==> src/rtl/jtvigil_pkg.sv <==
// Shared types and helpers for the jtvigil ROM slot: FSM states, bank address
// width and the number of 16-bit SDRAM beats per slot word.
package jtvigil_pkg;

    localparam int BANK_AW = 22;

    typedef enum logic [1:0] {
        ST_IDLE = 2'd0,
        ST_REQ  = 2'd1,
        ST_WAIT = 2'd2,
        ST_FILL = 2'd3
    } state_t;

    function automatic int beats(input int dw);
        if (dw == 32) begin
            return 2;
        end else begin
            return 1;
        end
    endfunction

endpackage

==> src/rtl/jtvigil_romslot_cache.sv <==
// Two-entry tag/data store for one ROM slot: parallel hit compare with entry 0
// priority, a single fill port, round-robin victim pointer and a flush input.
module jtvigil_romslot_cache
    import jtvigil_pkg::*;
(
    input  logic               clk,
    input  logic               rst_n,
    input  logic               i_clr,
    input  logic [BANK_AW-1:0] i_wa,
    output logic               o_hit,
    output logic [31:0]        o_data,
    input  logic               i_fill_we,
    input  logic               i_fill_valid,
    input  logic [BANK_AW-1:0] i_fill_tag,
    input  logic [31:0]        i_fill_data
);

    logic [1:0]         r_valid;
    logic [BANK_AW-1:0] r_tag  [2];
    logic [31:0]        r_data [2];
    logic               r_victim;
    logic [1:0]         w_match;

    // Hit compare; entry 0 wins if both entries hold the same tag
    always_comb begin
        w_match[0] = r_valid[0] & (r_tag[0] == i_wa);
        w_match[1] = r_valid[1] & (r_tag[1] == i_wa);
        o_hit      = |w_match;
        if (w_match[0]) begin
            o_data = r_data[0];
        end else if (w_match[1]) begin
            o_data = r_data[1];
        end else begin
            o_data = 32'd0;
        end
    end

    // Entry storage; a flush overrides the valid bit written by a same-cycle fill
    always_ff @(posedge clk or negedge rst_n) begin
        if (!rst_n) begin
            r_valid  <= 2'b00;
            r_victim <= 1'b0;
            r_tag[0] <= {BANK_AW{1'b0}};
            r_tag[1] <= {BANK_AW{1'b0}};
            r_data[0] <= 32'd0;
            r_data[1] <= 32'd0;
        end else begin
            if (i_clr) begin
                r_valid <= 2'b00;
            end else if (i_fill_we) begin
                r_valid[r_victim] <= i_fill_valid;
            end
            if (i_fill_we) begin
                r_tag[r_victim]  <= i_fill_tag;
                r_data[r_victim] <= i_fill_data;
                r_victim         <= ~r_victim;
            end
        end
    end

endmodule

==> src/rtl/jtvigil_romslot.sv <==
// One ROM read slot: maps slot addresses onto SDRAM word addresses, fetches
// misses through a single bank port and serves repeats from a 2-entry cache.
module jtvigil_romslot
    import jtvigil_pkg::*;
#(
    parameter int          DW     = 32,
    parameter int          AW     = 18,
    parameter logic [21:0] OFFSET = 22'd0
) (
    input  logic               clk,
    input  logic               rst_n,
    input  logic               clr,
    input  logic               slot_cs,
    input  logic [AW-1:0]      slot_addr,
    output logic [DW-1:0]      slot_dout,
    output logic               slot_ok,
    output logic [BANK_AW-1:0] sdram_addr,
    output logic               sdram_req,
    input  logic               sdram_ack,
    input  logic               data_dst,
    input  logic               data_rdy,
    input  logic [15:0]        data_read
);

    localparam int NBEATS = beats(DW);

    state_t             r_state;
    state_t             w_state_nx;
    logic [BANK_AW-1:0] w_base;
    logic [BANK_AW-1:0] w_wa;
    logic               w_hit;
    logic               w_hit_eff;
    logic               w_miss;
    logic [31:0]        w_hit_data;
    logic [DW-1:0]      w_dout_sel;
    logic               w_fill_we;
    logic               w_fill_valid;

    logic [BANK_AW-1:0] r_sdram_addr;
    logic               r_sdram_req;
    logic               r_beat;
    logic [31:0]        r_stage;
    logic               r_clr_seen;
    logic               r_ok;
    logic [AW-1:0]      r_addr_q;
    logic [DW-1:0]      r_dout;

    if (DW != 8 && DW != 16 && DW != 32) begin : g_bad_dw
        $error("jtvigil_romslot: DW must be 8, 16 or 32");
    end

    if (DW == 8) begin : g_dw8
        assign w_base     = BANK_AW'(slot_addr >> 1);
        assign w_dout_sel = slot_addr[0] ? w_hit_data[15:8] : w_hit_data[7:0];
    end else if (DW == 16) begin : g_dw16
        assign w_base     = BANK_AW'(slot_addr);
        assign w_dout_sel = w_hit_data[15:0];
    end else begin : g_dw32
        assign w_base     = BANK_AW'({slot_addr, 1'b0});
        assign w_dout_sel = w_hit_data;
    end

    assign w_wa = w_base + OFFSET;

    jtvigil_romslot_cache u_cache (
        .clk          (clk),
        .rst_n        (rst_n),
        .i_clr        (clr),
        .i_wa         (w_wa),
        .o_hit        (w_hit),
        .o_data       (w_hit_data),
        .i_fill_we    (w_fill_we),
        .i_fill_valid (w_fill_valid),
        .i_fill_tag   (r_sdram_addr),
        .i_fill_data  (r_stage)
    );

    // A flush seen at any point of the transfer keeps the refilled entry invalid
    always_comb begin
        w_hit_eff    = w_hit & ~clr;
        w_miss       = slot_cs & ~w_hit_eff;
        w_fill_we    = (r_state == ST_FILL);
        w_fill_valid = ~(r_clr_seen | clr);
    end

    // FSM state register
    always_ff @(posedge clk or negedge rst_n) begin
        if (!rst_n) begin
            r_state <= ST_IDLE;
        end else begin
            r_state <= w_state_nx;
        end
    end

    // FSM next state
    always_comb begin
        w_state_nx = r_state;
        case (r_state)
            ST_IDLE: begin
                if (w_miss) begin
                    w_state_nx = ST_REQ;
                end else begin
                    w_state_nx = ST_IDLE;
                end
            end
            ST_REQ: begin
                if (sdram_ack) begin
                    w_state_nx = ST_WAIT;
                end else begin
                    w_state_nx = ST_REQ;
                end
            end
            ST_WAIT: begin
                if (data_rdy) begin
                    w_state_nx = ST_FILL;
                end else begin
                    w_state_nx = ST_WAIT;
                end
            end
            ST_FILL: w_state_nx = ST_IDLE;
            default: w_state_nx = ST_IDLE;
        endcase
    end

    // Bank request, beat staging and registered hit delivery
    always_ff @(posedge clk or negedge rst_n) begin
        if (!rst_n) begin
            r_sdram_req  <= 1'b0;
            r_sdram_addr <= {BANK_AW{1'b0}};
            r_beat       <= 1'b0;
            r_stage      <= 32'd0;
            r_clr_seen   <= 1'b0;
            r_ok         <= 1'b0;
            r_addr_q     <= {AW{1'b0}};
            r_dout       <= {DW{1'b0}};
        end else begin
            if (r_state == ST_IDLE && slot_cs && w_hit_eff) begin
                r_ok     <= 1'b1;
                r_addr_q <= slot_addr;
                r_dout   <= w_dout_sel;
            end else begin
                r_ok <= 1'b0;
            end
            case (r_state)
                ST_IDLE: begin
                    if (w_miss) begin
                        r_sdram_req  <= 1'b1;
                        r_sdram_addr <= w_wa;
                        r_beat       <= 1'b0;
                        r_stage      <= 32'd0;
                        r_clr_seen   <= clr;
                    end
                end
                ST_REQ: begin
                    if (clr) begin
                        r_clr_seen <= 1'b1;
                    end
                    if (sdram_ack) begin
                        r_sdram_req <= 1'b0;
                    end
                end
                ST_WAIT: begin
                    if (clr) begin
                        r_clr_seen <= 1'b1;
                    end
                    if (data_dst) begin
                        if (NBEATS == 1 || r_beat == 1'b0) begin
                            r_stage[15:0] <= data_read;
                        end else begin
                            r_stage[31:16] <= data_read;
                        end
                        r_beat <= r_beat + 1'b1;
                    end
                end
                ST_FILL: begin
                    r_beat <= 1'b0;
                end
                default: begin
                    r_beat <= 1'b0;
                end
            endcase
        end
    end

    assign sdram_req  = r_sdram_req;
    assign sdram_addr = r_sdram_addr;
    assign slot_dout  = r_dout;
    assign slot_ok    = r_ok & slot_cs & (slot_addr == r_addr_q);

endmodule

==> config.mk <==
export PLATFORM = ihp-sg13g2
export DESIGN_NAME = jtvigil_romslot
export DESIGN_NICKNAME = d
export VERILOG_FILES = /design/src/rtl/jtvigil_pkg.sv /design/src/rtl/jtvigil_romslot_cache.sv /design/src/rtl/jtvigil_romslot.sv
export SDC_FILE = /design/constraint.sdc
export NUM_CORES = 1
export LEC_CHECK = 0
export BUFFER_PORTS_ARGS = -buffer_cell sg13g2_buf_2
export CAP_MARGIN = 10
export CORE_MARGIN = 20
export CORE_UTILIZATION = 35
export CTS_BUF_LIST = sg13g2_buf_16
export DETAILED_ROUTE_END_ITERATION = 10
export GPL_TIMING_DRIVEN = 0
export PLACE_DENSITY_LB_ADDON = 0.3
export SYNTH_ARGS = -nofsm -noshare
export SYNTH_HDL_FRONTEND = slang
export SYNTH_SLANG_ARGS = --single-unit
==> constraint.sdc <==
create_clock -name clk -period 1.4 [get_ports clk]
set_input_delay 0.07 -clock clk [delete_from_list [all_inputs] [get_ports clk]]
set_output_delay 0.07 -clock clk [all_outputs]
set_load 0.005 [all_outputs]
==> results.py <==
metrics = {
    "timing": {
        "layout_setup_ws_ns": -0.2022,
        "fmax_mhz": 624.2,
        "skew_ns": 0.004339,
        "fin_crit_sh_pct": 114.4,
        "rsz0062_at_grt": "yes",
        "finalSetupViolations": 102,
        "fin_crit_ns": 1.602,
        "slew_headroom_pct": 89.03,
        "worst_pin_slew_ns": 0.2751,
        "drv_slew": 0,
        "hold_violations": 0,
        "tns_ns": -14.36,
        "drv_fanout": 0,
    },
    "floorplanning": {
        "die-area_sq_um": 68210,
        "rows": 57,
        "io_pins": 97,
        "die_x_um": 261.2,
        "taps": 0,
        "fp.dieH_um": 261.2,
        "start_util_pct": 35.99,
        "core_sq_um": 47570,
    },
    "setup_path": {
        "critical-path-top-delay-family": "simple AND/OR/NAND/NOR gates",
        "required_ns": 1.53,
        "crit_type": "flop to flop",
        "cp_max_fo": 6,
        "critPathCaptureType": "flop",
        "arrival_ns": 1.73,
        "cp_num_buf_inv": 4,
        "slowest_delay_ns": 0.21,
        "cp_slowest_cell": "nor4_2",
        "crit_path_start_kind": "flop",
        "cp_cell_sequence": "xor2_1, nor4_2, nand4_1, nor4_2, buf_1, o21ai_1, buf_8, buf_1, buf_8, mux2_2",
    },
    "place": {
        "place_ws_ns": -0.5480,
        "port-buffer-count": 75,
        "placed_area_sq_um": 18320,
        "gp_congestion": 0.4980,
        "dp_hpwl_um": 25980,
    },
    "synthesis": {
        "synth-compound-area-share_pct": 4.412,
        "netlist_area_sq_um": 17120,
        "synth.area.top_cells": "dfrbpq_1, mux2_1, xor2_1, a22oi_1, xnor2_1",
        "synthCells": 696,
        "synth-seq-cells": 209,
        "synth_xor_area_share_pct": 4.324,
        "yosys.area_share.simple_pct": 4.653,
        "synth_top_area_cell": "dfrbpq_1",
        "synth_common_cells": "dfrbpq_1, mux2_1, nand2_1, o21ai_1, a22oi_1",
        "synth_top_area_share_pct": 59.81,
        "ys.warnings.count": 1,
        "synthMuxAreaShare_pct": 21.31,
        "synth_ff_type": "dfrbpq_1",
        "synth.distinct_cells": 32,
        "yosysMostFrequentCell": "dfrbpq_1",
        "synth_comb_area_leader": "multiplexers",
        "synth.avg_cell_area_sq_um": 24.60,
        "yosysSeqAreaShare_pct": 59.81,
    },
    "final_layout": {
        "drive_above_1_share_pct": 23.26,
        "fin_nets": 947,
        "area_delta_synth_final_pct": 22.27,
        "final_cell_area_sq_um": 20930,
        "diodes": 0,
    },
    "grt": {
        "grt_pass1_wl_um": 50290,
        "grt_antenna_before_repair": 0,
        "grt_util_all_layers_pct": 6.526,
        "grt_pass1_vias": 6479,
        "grt_start_max_net_pins": 9,
        "overflow": 0,
    },
    "drt": {
        "drt_iter0_markers": 227,
        "drc_errors": 0,
        "ant_nets": 0,
        "post_drt_wl_per_cell_um": 37.50,
        "dr.pass1.iters": 4,
        "vias": 5824,
        "routed_via_density": 6.421,
        "routed_wl_um": 34020,
    },
    "job": {
        "cap_viol_max_count": 0,
    },
    "power": {
        "switchingPower_mw": 4.162,
        "power.share.clock_pct": 25.6,
        "power_density_nw_per_um2": 985.1,
        "p_int_mw": 16.46,
        "seq_power_share_pct": 56.7,
        "p_sw_share_pct": 20.18,
        "power.leakage_nw": 1847,
        "peakVddDrop_mv": 10.98,
        "p_comb_share_pct": 17.7,
    },
    "min_path": {
        "hold_class": "input pin to flop",
    },
    "clock_tree": {
        "cts_tree": "done",
        "root_buffer": "buf_16",
        "cts_sinks": 209,
        "numCtsBuffers": 32,
        "cts_max_path_buffers": 3,
        "clk_latency_ns": 0.25,
        "htreeDepth": 2,
        "clk_pin_slew_ns": 0.03,
    },
    "run_status": {
        "status": "complete, but fails checks",
        "violations": "setup timing",
    },
}
-- sequential cells by signal (all words and copies together), names as in the netlist --
signal and cells:
r_stage 32, r_addr_q 18, r_ok 1, r_state 2, u_cache.r_data 64, sdram_req 1, u_cache.r_tag 36, slot_dout 32
u_cache.r_victim 1, r_beat 1, u_cache.r_valid 2, r_clr_seen 1, sdram_addr 18
-- power groups by stage --
stage	registers [mW]	logic [mW]	clock network, mW
floorplan	11.4	2.44	0
global placement	11.8	3.24	0
detailed placement	11.8	3.42	0
CTS	11.7	3.61	5.32
global route	11.9	3.99	5.53
finish	11.7	3.65	5.28
-- final timing paths --
path	from	to	slack, ns	cells after the start
max	u_cache.r_tag[6]	r_addr_q[4]	-0.20	10
min	slot_addr[3]	r_addr_q[3]	0.03	2
max reg2reg	u_cache.r_tag[6]	r_addr_q[4]	-0.20	10
min reg2reg	u_cache.r_victim	u_cache.r_victim	0.31	1
max in group asynchronous	rst_n	slot_dout[2]	0.39	5
min in group asynchronous	rst_n	u_cache.r_data[62]	0.26	2
-- area by class of cell --
type | instances | area (sq um)
plain buffers | 60 | 910.8
clock inverters | 1 | 5.443
fillers | 2663 | 26640
clock buffers | 34 | 1542
inverters | 10 | 59.88
tie cells | 4 | 29.03
flip-flops and latches | 209 | 10250
multi-input cells | 415 | 5993
repair buffers | 174 | 2143
-- cells in the final DEF, fill, tap and decap left out, drive strengths merged --
cell	synthesis	routed
buf	61	260
dfrbpq	209	209
mux2	200	200
o21ai	38	38
nand2	38	38
a22oi	34	34
xor2	27	27
xnor2	24	24
inv	10	11
nor2	9	9
nor4	9	9
nand2b	8	8
dlygate4sd3	0	8
nand3	7	7
nand4	6	6
tielo	1	4
a21oi	3	3
nor3	3	3
and3	2	2
and4	2	2
a221oi	1	1
nor2b	1	1
or3	1	1
nand3b	1	1
or2	1	1
-- per-stage QoR --
step	hold slack [ns]	power [mW]	util, %	std cells
after global placement	0.2204	15.00	37.46	774
after CTS	0.0006580	20.63	43.66	902
after floorplan	0.1259	13.85	-	699
after global routing	0.001560	21.41	44.00	907
after detailed placement	0.2195	15.17	38.52	843
final	0.02951	20.62	44.00	907
-- logic make-up after synthesis --
family | Yosys count
DFF | 209
muxes | 200
and+or+nand+nor | 88
AOI/OAI and AO/OA | 76
buffers and inverters | 71
xor gates and xnor gates | 51
other | 1
-- worst register-to-register path: cells and delay by family, from the launching register on --
family / cells / stage delay (ns)
flops: 1 / 0.19
xor+xnor: 1 / 0.11
buf+inv: 4 / 0.44
compound gates: 1 / 0.08
simple gates: 3 / 0.53
mux: 1 / 0.13
-- layer usage --
| metal | vias to the layer above | global-route usage [%] | wire (um) |
|---|---|---|---|
| Metal3 | 48 | 11.16 | 16140 |
| Metal5 | - | 0 | 0 |
| Metal2 | 2735 | 15.35 | 17560 |
| Metal1 | 3041 | - | - |
| Metal4 | 0 | 0 | 313 |
-- what timing repair did --
action	CTS	global route
pin swaps	12	7
hold buffers	7	1
hold endpoints to repair	8	1
gates resized for setup	89	22
setup buffers	18	4
setup endpoints to repair	153	155
Power figures use the tool's default switching activity.
